## src/rtl/mac_pkg.sv

```systemverilog
// Shared types and sizing for the shift-and-add MAC sequencer.
package mac_pkg;
  localparam int OPW        = 8;
  localparam int PRODW      = 16;
  localparam int MUL_CYCLES = 8;

  typedef enum logic [1:0] {
    IDLE = 2'd0,
    MUL  = 2'd1,
    ACC  = 2'd2,
    OUT  = 2'd3
  } state_t;
endpackage

```

## src/rtl/mac_add8.sv

```systemverilog
// 8-bit unsigned adder producing an 8-bit sum and a carry-out.
module mac_add8
  import mac_pkg::*;
(
  input  logic [OPW-1:0] a,
  input  logic [OPW-1:0] b,
  output logic [OPW-1:0] sum,
  output logic           carry
);
  assign {carry, sum} = {1'b0, a} + {1'b0, b};
endmodule

```

## src/rtl/mac_sequencer.sv

```systemverilog
// Multi-cycle multiply-accumulate sequencer: shift-and-add multiply, then
// accumulate, presenting the running sum after an element flagged last.
module mac_sequencer
  import mac_pkg::*;
#(
  parameter int ACC_WIDTH = 20,
  parameter int CNT_WIDTH = 8
) (
  input  logic                 clk,
  input  logic                 rst,
  input  logic                 in_valid,
  output logic                 in_ready,
  input  logic [OPW-1:0]       A,
  input  logic [OPW-1:0]       B,
  input  logic                 in_last,
  input  logic                 clear,
  output logic                 out_valid,
  input  logic                 out_ready,
  output logic [ACC_WIDTH-1:0] result,
  output logic [CNT_WIDTH-1:0] elem_count,
  output logic                 overflow,
  output logic                 busy
);
  localparam int BCW = $clog2(MUL_CYCLES);

  state_t               state;
  state_t               state_nxt;
  logic [OPW-1:0]       a_q;
  logic [OPW-1:0]       hi;
  logic [OPW-1:0]       lo;
  logic [BCW-1:0]       bitcnt;
  logic                 last_q;
  logic [ACC_WIDTH-1:0] acc;
  logic [CNT_WIDTH-1:0] cnt;
  logic                 ovf;
  logic [OPW-1:0]       addend;
  logic [OPW-1:0]       sum;
  logic                 carry;
  logic [ACC_WIDTH:0]   acc_sum;
  logic                 mul_done;
  logic                 drain;

  // Element counter sticks at all-ones instead of wrapping.
  function automatic logic [CNT_WIDTH-1:0] sat_inc(input logic [CNT_WIDTH-1:0] v);
    return (&v) ? v : v + CNT_WIDTH'(1);
  endfunction

  // Partial-product step: add the multiplicand only when the current multiplier bit is set.
  assign addend = lo[0] ? a_q : '0;

  mac_add8 u_add (
    .a     (hi),
    .b     (addend),
    .sum   (sum),
    .carry (carry)
  );

  // One extra bit catches the accumulator wrap for the sticky overflow flag.
  assign acc_sum  = {1'b0, acc} + {{(ACC_WIDTH + 1 - PRODW){1'b0}}, hi, lo};
  assign mul_done = (bitcnt == BCW'(MUL_CYCLES - 1));
  assign drain    = (state == OUT) && out_ready;

  assign in_ready   = (state == IDLE) && !rst;
  assign out_valid  = (state == OUT);
  assign busy       = (state != IDLE);
  assign result     = acc;
  assign elem_count = cnt;
  assign overflow   = ovf;

  // State register.
  always_ff @(posedge clk) begin
    if (rst) state <= IDLE;
    else     state <= state_nxt;
  end

  // Next-state selection.
  always_comb begin
    state_nxt = state;
    case (state)
      IDLE:    if (in_valid)  state_nxt = MUL;
      MUL:     if (mul_done)  state_nxt = ACC;
      ACC:     state_nxt = last_q ? OUT : IDLE;
      OUT:     if (out_ready) state_nxt = IDLE;
      default: state_nxt = IDLE;
    endcase
  end

  // Operand capture and shift-and-add product register {hi,lo}.
  always_ff @(posedge clk) begin
    if (rst) begin
      a_q    <= '0;
      hi     <= '0;
      lo     <= '0;
      bitcnt <= '0;
      last_q <= 1'b0;
    end else if (state == IDLE && in_valid) begin
      a_q    <= A;
      hi     <= '0;
      lo     <= B;
      bitcnt <= '0;
      last_q <= in_last;
    end else if (state == MUL) begin
      hi     <= {carry, sum[OPW-1:1]};
      lo     <= {sum[0], lo[OPW-1:1]};
      bitcnt <= bitcnt + BCW'(1);
    end
  end

  // Accumulator, element count and sticky overflow; zeroed by clear in IDLE or by a drain.
  always_ff @(posedge clk) begin
    if (rst) begin
      acc <= '0;
      cnt <= '0;
      ovf <= 1'b0;
    end else if ((state == IDLE && clear) || drain) begin
      acc <= '0;
      cnt <= '0;
      ovf <= 1'b0;
    end else if (state == ACC) begin
      acc <= acc_sum[ACC_WIDTH-1:0];
      ovf <= ovf | acc_sum[ACC_WIDTH];
      cnt <= sat_inc(cnt);
    end
  end
endmodule

```

## config.mk

```make
export PLATFORM = ihp-sg13g2
export DESIGN_NAME = mac_sequencer
export DESIGN_NICKNAME = d
export VERILOG_FILES = /design/src/rtl/mac_pkg.sv /design/src/rtl/mac_add8.sv /design/src/rtl/mac_sequencer.sv
export SDC_FILE = /design/constraint.sdc
export NUM_CORES = 1
export LEC_CHECK = 0
export ABC_AREA = 1
export BUFFER_PORTS_ARGS = -buffer_cell sg13g2_buf_2
export CORE_AREA = 24 24 110 155
export DETAILED_ROUTE_END_ITERATION = 16
export DIE_AREA = 0 0 134 179
export GPL_TIMING_DRIVEN = 0
export PLACE_DENSITY_LB_ADDON = 0.1
export SLEW_MARGIN = 20
export SYNTH_ARGS = -nofsm -noshare
export SYNTH_HDL_FRONTEND = slang
export SYNTH_SLANG_ARGS = --single-unit
```

## constraint.sdc

```tcl
create_clock -name clk -period 1.93 [get_ports clk]
set_input_delay 0.2895 -clock clk [delete_from_list [all_inputs] [get_ports clk]]
set_output_delay 0.2895 -clock clk [all_outputs]
set_load 0.02 [all_outputs]
```

==> flow_summary.yaml, run 1 <==
outcome:
  run_status: "finished, violations left"
  violations: "max-fanout violations"
routing:
  wl_metal4_um: 623
  firstDrtPassIters: 4
  wl_metal3_um: 4770
  drtIter0Drc: 194
  metal2_length_um: 7280
  vias_per_cell: 5.44
  routed_wirelength_um: 12700
  top_layer: "Metal5"
  ant_nets: 0
  drcViolationCount: 0
  vias: 3196
  wl_per_cell_um: 21.6
critical_path:
  crit_path_start_kind: "flop"
  cpMaxStageDelayCell: "dfrbpq_2"
  critical-path-max-stage-delay_ns: 0.20
  cp-end-kind: "flop"
  r2r-end: "result[17]"
  reg2reg_depth: 18
  worstSetupPathType: "reg -> reg"
  cp.required_ns: 2.15
  cp-startpoint: "result[0]"
  crit_arrival_ns: 1.97
  crit_top_cell: "nand2_2"
  rrSetupSlack_ns: 0.18
  path_cells: "nand2_2 -> o21ai_1 -> nand2_1 -> nand2_2 -> nand2_2 -> nand3_1 -> nand3_1 -> nand2_2 -> nand4_1 -> nand2_2 -> nand2_2 -> nand2_2 -> nand2_2 -> nand2b_2 -> nand2_2 -> a21oi_2 -> nand2_1 -> nor2b_1"
  r2r-start: "result[0]"
  critPathMaxFanout: 3
hold_path:
  worstHoldStart: "A[4]"
  hold_end: "a_q[4]"
  min_path_cells: 3
  hold_class: "in -> reg"
synth:
  ys_ff_latch: 59
  synth-compound-area-share_pct: 16.6
  synth_cell_types: 23
  syn_area_mm2: 0.00616
  synth_area_per_cell_um2: 14.1
  ys_seq_area_share_pct: 46.9
  ys.flop_type: "dfrbpq_1"
  synth.most_common_cell: "nand2_1"
  yosys-top-cells-area: "dfrbpq_1 (47%), nand2_1 (7.9%), a21oi_1 (7.4%), o21ai_1 (6.0%), nor2_1 (5.8%)"
  syn_inst: 437
  synth-simple-area-share_pct: 24.7
  synthXorXnorAreaFrac_pct: 6.12
  yosys_warnings: 1
  synth.area.mux_share_pct: 0
  synth_comb_area_leader: "simple AND/OR/NAND/NOR gates"
  yosysTopAreaCell: "dfrbpq_1"
  yosys.area.top_type_share_pct: 46.9
  synth_common_cells: "nand2_1 (67), dfrbpq_1 (59), a21oi_1 (50)"
floorplanning:
  initial_core_util_pct: 55.8
  fp.coreArea_mm2: 0.0110
  die_h_um: 179
  die-area_mm2: 0.0240
  rows: 34
  tap-cell-count: 0
  die_w_um: 134
  pin_count: 54
timing:
  relSlewSlack_pct: 85.2
  drv_fanout: 1
  hold_viol: 0
  tightest_slew_ns: 0.371
  fin_skew_ns: 0.00341
  finalSetupViolCount: 0
  fmax_mhz: 571
  setup_tns_ns: 0
  holdWs_ns: 0.123
  fin_crit_ns: 1.75
  drv_slew: 0
  fin_crit_sh_pct: 90.8
grt:
  antenna_found_initial: 0
  grt_first_pass_wirelength_um: 20200
  grt-ovfl-total: 0
  grt_max_degree: 17
  first_global_vias: 3071
  grt_usage_pct: 7.77
place:
  dp_hpwl_um: 10300
  gp_congestion: 0.518
  postPlaceCellArea_mm2: 0.00717
  portBuffers: 53
cells_and_area:
  fin_util_pct: 69.1
  drive_gt1_share_pct: 16.2
  antennaDiodeCount: 0
  finalNetCount: 607
  fin_area_mm2: 0.00763
  area_growth_syn_to_layout_pct: 23.9
clock_network:
  cts_max_level: 4
  cts_buffers: 17
  cts_tree: "built"
  clk_path_buf_depth: 2
  clock_sinks: 59
  ctsHoldBuffers: 0
  path_clk_slew_ns: 0.03
  clock_latency_ns: 0.33
  cts_root_buf: "buf_4"
power_and_ir_drop:
  leakagePower_nw: 250
  cellPowerDensity_mw_per_mm2: 404
  ir_drop_mv: 5.10
job:
  maxCapViolations: 0
-- cell usage in the layout, fill, tap and decap left out, types with 14 or more instances in the layout --
cell type  netlist  routed
a21oi_1         50      50
buf_2            0      53
buf_8            0      16
buf_1           11      29
inv_1           48      53
nand2_1         67      64
nand3_1         14      14
tiehi            1      59
nor2_1          49      49
xnor2_1         17      17
o21ai_1         41      41
nor2b_1         15      15
dfrbpq_1        59      55
nand2_2         14      17
-- kinds of logic (layout without fill, tap and decap cells) --
kind of cell | count (synthesis) | in the layout
other | 1 | 59
xor gates and xnor gates | 26 | 26
AOI/OAI and AO/OA | 105 | 105
buffers and inverters | 59 | 152
and+or+nand+nor | 187 | 187
DFF | 59 | 59
-- how the worst max path moves through the flow --
stage	depth (start not counted)	slack, ns	to
finish	18	0.18	result[17]
global placement	20	0.13	result[15]
CTS	20	0.06	result[15]
floorplan	18	0.36	overflow
global route	18	-0.005	result[18]
detailed placement	20	0.08	result[15]
-- critical path, delay by kind of cell, from the launching register on --
kind / cells / cell delay [ns]
simple gates: 16 / 1.18
compound gates: 2 / 0.26
flops: 1 / 0.20
-- routing by layer --
metal / track usage [%] / vias up
Metal1: - / 1726
Metal2: 22.5 / 1375
Metal3: 9.91 / 92
Metal4: 0.255 / 3
Metal5: 0 / -
-- metrics by stage --
| step | setup slack [ns] | power (mW) | instances |
|---|---|---|---|
| after global routing | -0.00549 | 3.21 | 588 |
| after CTS | 0.0629 | 3.10 | 584 |
| after detailed placement | 0.0772 | 2.11 | 562 |
| after floorplan | 0.361 | 1.99 | 495 |
| final | 0.178 | 3.08 | 588 |
| after global placement | 0.131 | 2.08 | 548 |
-- where the power goes --
part	switching [mW]	internal, mW	total, mW
registers	0.0369	1.74	1.78
logic	0.207	0.108	0.315
clock network	0.357	0.631	0.988
total	0.601	2.48	3.08
-- state kept, by name, summed over array words and instances (netlist names) --
signal,count
bitcnt,3
state,2
hi,8
result,20
lo,8
a_q,8
elem_count,8
overflow,1
last_q,1
-- area by class of cell --
| cell class | instances | area (um^2) |
|---|---|---|
| fillers | 559 | 3410 |
| multi-input cells | 318 | 2930 |
| flip-flops and latches | 59 | 2900 |
| repair buffers | 71 | 611 |
| tie cells | 59 | 428 |
| clock buffers | 17 | 392 |
| inverters | 48 | 261 |
| plain buffers | 11 | 79.8 |
| clock inverters | 5 | 27.2 |
-- repair_timing --
item / in CTS / in global routing
endpoints found under the setup margin: 0 / 7
resized for setup: 0 / 7
setup buffers: 0 / 4
Note: power is estimated with default switching activity, not from simulation.
==> run 2: changes to the inputs <==
--- a/config.mk
+++ b/config.mk
@@ -7,9 +7,10 @@
 export LEC_CHECK = 0
 export ABC_AREA = 1
 export BUFFER_PORTS_ARGS = -buffer_cell sg13g2_buf_2
-export CORE_AREA = 24 24 110 155
+export CORE_AREA = 24 24 109 154
+export CTS_BUF_LIST = sg13g2_buf_4
 export DETAILED_ROUTE_END_ITERATION = 16
-export DIE_AREA = 0 0 134 179
+export DIE_AREA = 0 0 133 178
 export GPL_TIMING_DRIVEN = 0
 export PLACE_DENSITY_LB_ADDON = 0.1
 export SLEW_MARGIN = 20
==> run 2 against run 1 <==
The flow still finishes with violations (max-fanout violations). Via count fell by 1.6%. Flip-flop and latch count did not move. Sequential power barely moved. Combinational power fell by 4%. Worst hold slack improved by 0.045 ns. Die area fell by 1.3%. Critical path depth rose by 1. Critical endpoint is now result[15]. Largest power group unchanged.
==> flow_summary.yaml, run 2 (synthesis results as in run 1) <==
timing:
  fmax_mhz: 572
  drv_slew: 0
  setup_tns_ns: 0
  holdWs_ns: 0.168
  fin_skew_ns: 0.00533
  fin_crit_sh_pct: 90.5
  tightest_slew_ns: 0.361
  drv_fanout: 1
  finalSetupViolCount: 0
  hold_viol: 0
  fin_crit_ns: 1.75
  rsz0062_at_grt: "no"
  relSlewSlack_pct: 85.6
outcome:
  violations: "max-fanout violations"
  run_status: "finished, violations left"
clock_network:
  clock_sinks: 59
  cts_buffers: 17
  ctsHoldBuffers: 0
  cts_tree: "built"
  clock_latency_ns: 0.28
  path_clk_slew_ns: 0.04
  clk_path_buf_depth: 2
  cts_max_level: 4
  cts_root_buf: "buf_4"
grt:
  metal3_usage_pct: 10.3
  use_metal4_pct: 0
  grt_usage_pct: 7.32
  grt_max_degree: 17
  antenna_found_initial: 0
  grt-ovfl-total: 0
  use_metal2_pct: 20.3
  first_global_vias: 3104
  grt-busiest-layer: "Metal2"
  grt_first_pass_wirelength_um: 19300
cells_and_area:
  fin_util_pct: 70.3
  largest_register_ffs: 20
  drive_gt1_share_pct: 15.2
  fin_area_mm2: 0.00745
  finalNetCount: 604
  antennaDiodeCount: 0
  final_common_cell: "nand2_1"
  area_growth_syn_to_layout_pct: 20.9
  final_cell_mix: "nand2_1 (67), tiehi (59), dfrbpq_1 (58)"
floorplanning:
  tap-cell-count: 0
  pin_count: 54
  fp.coreArea_mm2: 0.0106
  initial_core_util_pct: 58.1
  die_w_um: 133
  die_h_um: 178
  die-area_mm2: 0.0237
  rows: 33
power_and_ir_drop:
  clockPowerShare_pct: 23.0
  ir_drop_mv: 5.39
  leakagePower_nw: 227
  p_switching_mw: 0.530
  power_frac_seq_pct: 65.8
  cellPowerDensity_mw_per_mm2: 363
  p_sw_share_pct: 19.6
  comb_power_share_pct: 11.2
  internal_power_mw: 2.17
critical_path:
  cp-end-kind: "flop"
  worstSetupPathType: "reg -> reg"
  crit_path_start_kind: "flop"
  cp-startpoint: "result[0]"
  cp.required_ns: 2.09
  crit_arrival_ns: 1.91
  critPathMaxFanout: 3
  r2r-start: "result[0]"
routing:
  wl_metal4_um: 453
  firstDrtPassIters: 4
  vias: 3144
  drtIter0Drc: 201
  vias_per_cell: 5.37
  routed_wirelength_um: 11800
  ant_nets: 0
  metal2_length_um: 6930
  drcViolationCount: 0
  wl_metal3_um: 4390
  wl_per_cell_um: 20.1
place:
  postPlaceCellArea_mm2: 0.00717
  dp_hpwl_um: 9620
  portBuffers: 53
  gp_congestion: 0.500
job:
  maxCapViolations: 0
hold_path:
  worstHoldStart: "A[6]"
  hold_class: "in -> reg"
-- run 2: per-stage QoR --
step | setup WS [ns] | power (mW) | instances
4_1_cts | 0.129 | 2.72 | 584
2_1_floorplan | 0.361 | 1.99 | 495
5_1_grt | 0.0144 | 2.83 | 585
6_report | 0.183 | 2.70 | 585
3_3_place_gp | 0.188 | 2.07 | 548
3_5_place_dp | 0.147 | 2.10 | 562
-- run 2: repair_timing --
action	CTS	global route
setup buffers	0	1
setup endpoints to repair	0	6
gates resized for setup	0	1
-- run 2: power groups by stage --
stage | logic, mW | clock network [mW] | registers (mW)
after detailed placement | 0.300 | 0 | 1.80
after global placement | 0.279 | 0 | 1.80
final | 0.303 | 0.622 | 1.78
after floorplan | 0.199 | 0 | 1.79
after global routing | 0.342 | 0.702 | 1.79
after CTS | 0.301 | 0.637 | 1.78
-- run 2: path summary, 6_finish.rpt --
path	endpoint	slack [ns]	cells after the start
worst max-delay path	result[15]	0.18	19
worst min-delay path	a_q[6]	0.17	3
worst max register to register	result[15]	0.18	19
worst min register to register	overflow	0.29	2
-- run 2: cell type report --
| class | instances | area [um^2] |
|---|---|---|
| buffer | 11 | 79.8 |
| inverter | 48 | 261 |
| multi-input combinational | 318 | 2920 |
| timing repair buffer | 68 | 590 |
| sequential | 59 | 2890 |
| clock inverter | 5 | 27.2 |
| tie | 59 | 428 |
| fill | 549 | 3150 |
| clock buffer | 17 | 247 |
-- run 2: critical path, cell delays in order (launching register included) --
cell	delay (ns)
dfrbpq_1	0.23
nand2_2	0.08
o21ai_1	0.12
nand2_1	0.09
nand2_2	0.06
nand2_2	0.05
nand3_1	0.06
nand3_1	0.12
nand2_1	0.08
nand3_1	0.09
nand2_1	0.08
nand3_1	0.08
nand2_1	0.08
nand2_2	0.06
nand2_2	0.05
nand2_2	0.05
nand2_2	0.04
nand3_1	0.10
nand2_2	0.07
a21oi_2	0.05
-- run 2: metal layers --
metal   part of all wire (%)  vias to the layer above
Metal1                     -                     1716
Metal3                    37                       86
Metal5                     0                        -
Metal2                    59                     1342
Metal4                   3.8                        0
==> run 3: changes to the inputs <==
--- a/config.mk
+++ b/config.mk
@@ -6,11 +6,11 @@
 export NUM_CORES = 1
 export LEC_CHECK = 0
 export ABC_AREA = 1
-export BUFFER_PORTS_ARGS = -buffer_cell sg13g2_buf_2
-export CORE_AREA = 24 24 109 154
+export CORE_AREA = 24 24 106 149
 export CTS_BUF_LIST = sg13g2_buf_4
 export DETAILED_ROUTE_END_ITERATION = 16
-export DIE_AREA = 0 0 133 178
+export DIE_AREA = 0 0 130 173
+export DONT_BUFFER_PORTS = 1
 export GPL_TIMING_DRIVEN = 0
 export PLACE_DENSITY_LB_ADDON = 0.1
 export SLEW_MARGIN = 20
==> run 3 against run 2 <==
The run still ends with max-fanout violations unresolved. Clock skew is 0.0025 ns higher. Via count is 6.2% lower. Wire length is 3.2% lower. Utilization is 0.62 points higher. Register-to-register slack hardly changed. Critical endpoint is now overflow. Final cell count is 8.5% lower. Largest power group unchanged. Worst setup slack better by 0.010 ns. Critical path type unchanged. Clock power is 0.6% lower.
==> flow_summary.yaml, run 3 (synthesis results as in run 1) <==
floorplanning:
  initial_core_util_pct: 62.4
  die-area_mm2: 0.0225
  pin_count: 54
  rows: 32
  die_h_um: 173
  tap-cell-count: 0
  die_w_um: 130
  fp.coreArea_mm2: 0.00987
place:
  dp.cells: 509
  gp_congestion: 0.484
  portBuffers: 0
  dp_hpwl_um: 9390
timing:
  drv_slew: 0
  fin_crit_ns: 1.74
  fin_skew_ns: 0.00780
  fmax_mhz: 576
  hold_viol: 0
  tightest_slew_ns: 0.356
  finalSetupViolCount: 0
  fin_crit_sh_pct: 90.0
  relSlewSlack_pct: 85.8
  drv_fanout: 1
cells_and_area:
  fin_util_pct: 70.9
  final_common_cell: "nand2_1"
  finalNetCount: 554
  final_cell_count_no_fill: 535
  final_cell_mix: "nand2_1 (67), tiehi (59), dfrbpq_1 (55)"
  drive_gt1_share_pct: 7.48
  largest_register_ffs: 20
  area_growth_syn_to_layout_pct: 13.6
  antennaDiodeCount: 0
  fillers: 506
critical_path:
  cp-end-kind: "flop"
  worstSetupPathType: "reg -> reg"
  crit_path_start_kind: "flop"
  cp.required_ns: 2.08
  critPathMaxFanout: 7
  crit_arrival_ns: 1.88
routing:
  vias_per_cell: 5.51
  firstDrtPassIters: 4
  routed_wirelength_um: 11400
  drcViolationCount: 0
  ant_nets: 0
  vias: 2949
  drtIter0Drc: 224
  wl_per_cell_um: 21.3
power_and_ir_drop:
  leakagePower_nw: 204
  cellPowerDensity_mw_per_mm2: 382
  ir_drop_mv: 3.96
clock_network:
  clock_sinks: 59
  cts_buffers: 17
  clk_path_buf_depth: 2
  path_clk_slew_ns: 0.04
  cts_tree: "built"
  cts_root_buf: "buf_4"
  ctsHoldBuffers: 0
  cts_max_level: 4
  clock_latency_ns: 0.28
grt:
  first_global_vias: 2898
  antenna_found_initial: 0
  grt-ovfl-total: 0
  grt_first_pass_wirelength_um: 18500
  grt_max_degree: 17
  grt_usage_pct: 7.28
outcome:
  run_status: "finished, violations left"
  violations: "max-fanout violations"
job:
  maxCapViolations: 0
hold_path:
  hold_class: "in -> reg"
run 3: cell count changes in the layout (fill, tap and decap cells not counted), sizes merged:
cell / previous run / this run
buf: 96 / 46
run 3: worst paths after layout:
path / from / end / slack (ns) / cells past startpoint
worst min-delay path: rst / state[0] / 0.07 / 1
worst max register to register: lo[0] / overflow / 0.19 / 18
worst max-delay path: lo[0] / overflow / 0.19 / 18
worst min register to register: a_q[3] / a_q[3] / 0.31 / 2
run 3: report_power, final:
part / internal, mW / switching, mW
sequential: 1.74 / 0.0489
combinational: 0.0873 / 0.178
clock: 0.327 / 0.291
run 3: cell type report:
class,count,area [um^2],area share (%)
multi-input combinational,318,2930,41.8
sequential,59,2900,41.4
tie,59,428,6.12
inverter,48,261,3.73
clock buffer,17,247,3.53
timing repair buffer,18,131,1.87
buffer,11,79.8,1.14
clock inverter,5,27.2,0.389
run 3: per-stage QoR:
| step | worst slack (ns) | cell area (um^2) | hold WS [ns] | TNS, ns | power, mW |
|---|---|---|---|---|---|
| 6_report | 0.193 | 7000 | 0.0666 | 0 | 2.67 |
| 3_5_place_dp | 0.0984 | 6680 | 0.306 | 0 | 2.07 |
| 5_1_grt | -0.0124 | 7000 | 0.0329 | -0.0124 | 2.79 |
| 3_3_place_gp | 0.128 | 6580 | 0.297 | 0 | 2.05 |
| 2_1_floorplan | 0.361 | 6580 | 0.269 | 0 | 1.99 |
| 4_1_cts | 0.0899 | 6960 | 0.0603 | 0 | 2.68 |
run 3: what timing repair did:
item / 4_1_cts / 5_1_grt
setup buffers: 0 / 4
endpoints found under the setup margin: 0 / 6
resized for setup: 0 / 5
run 3: worst max-delay path, cell delays in order, from the launching register on:
cell and delay, ns:
dfrbpq_2 0.23, nand2_2 0.08, o21ai_1 0.13, nand2_1 0.09, nand2_2 0.05, nand2_2 0.05, nand3_1 0.06, nand3_1 0.14
nand2_2 0.07, nand4_1 0.11, nand2_2 0.07, nand2_2 0.05, nand2_2 0.04, nand2_2 0.05, nand2b_2 0.04, nand2_2 0.07
nand2_1 0.05, nand4_1 0.12, a21oi_1 0.10
run 3: layer usage:
metal	vias up	wire length [um]	GRT usage, %
Metal5	-	0	0
Metal4	0	567	0.200
Metal3	89	4260	10.0
Metal2	1236	6570	20.1
Metal1	1624	-	-
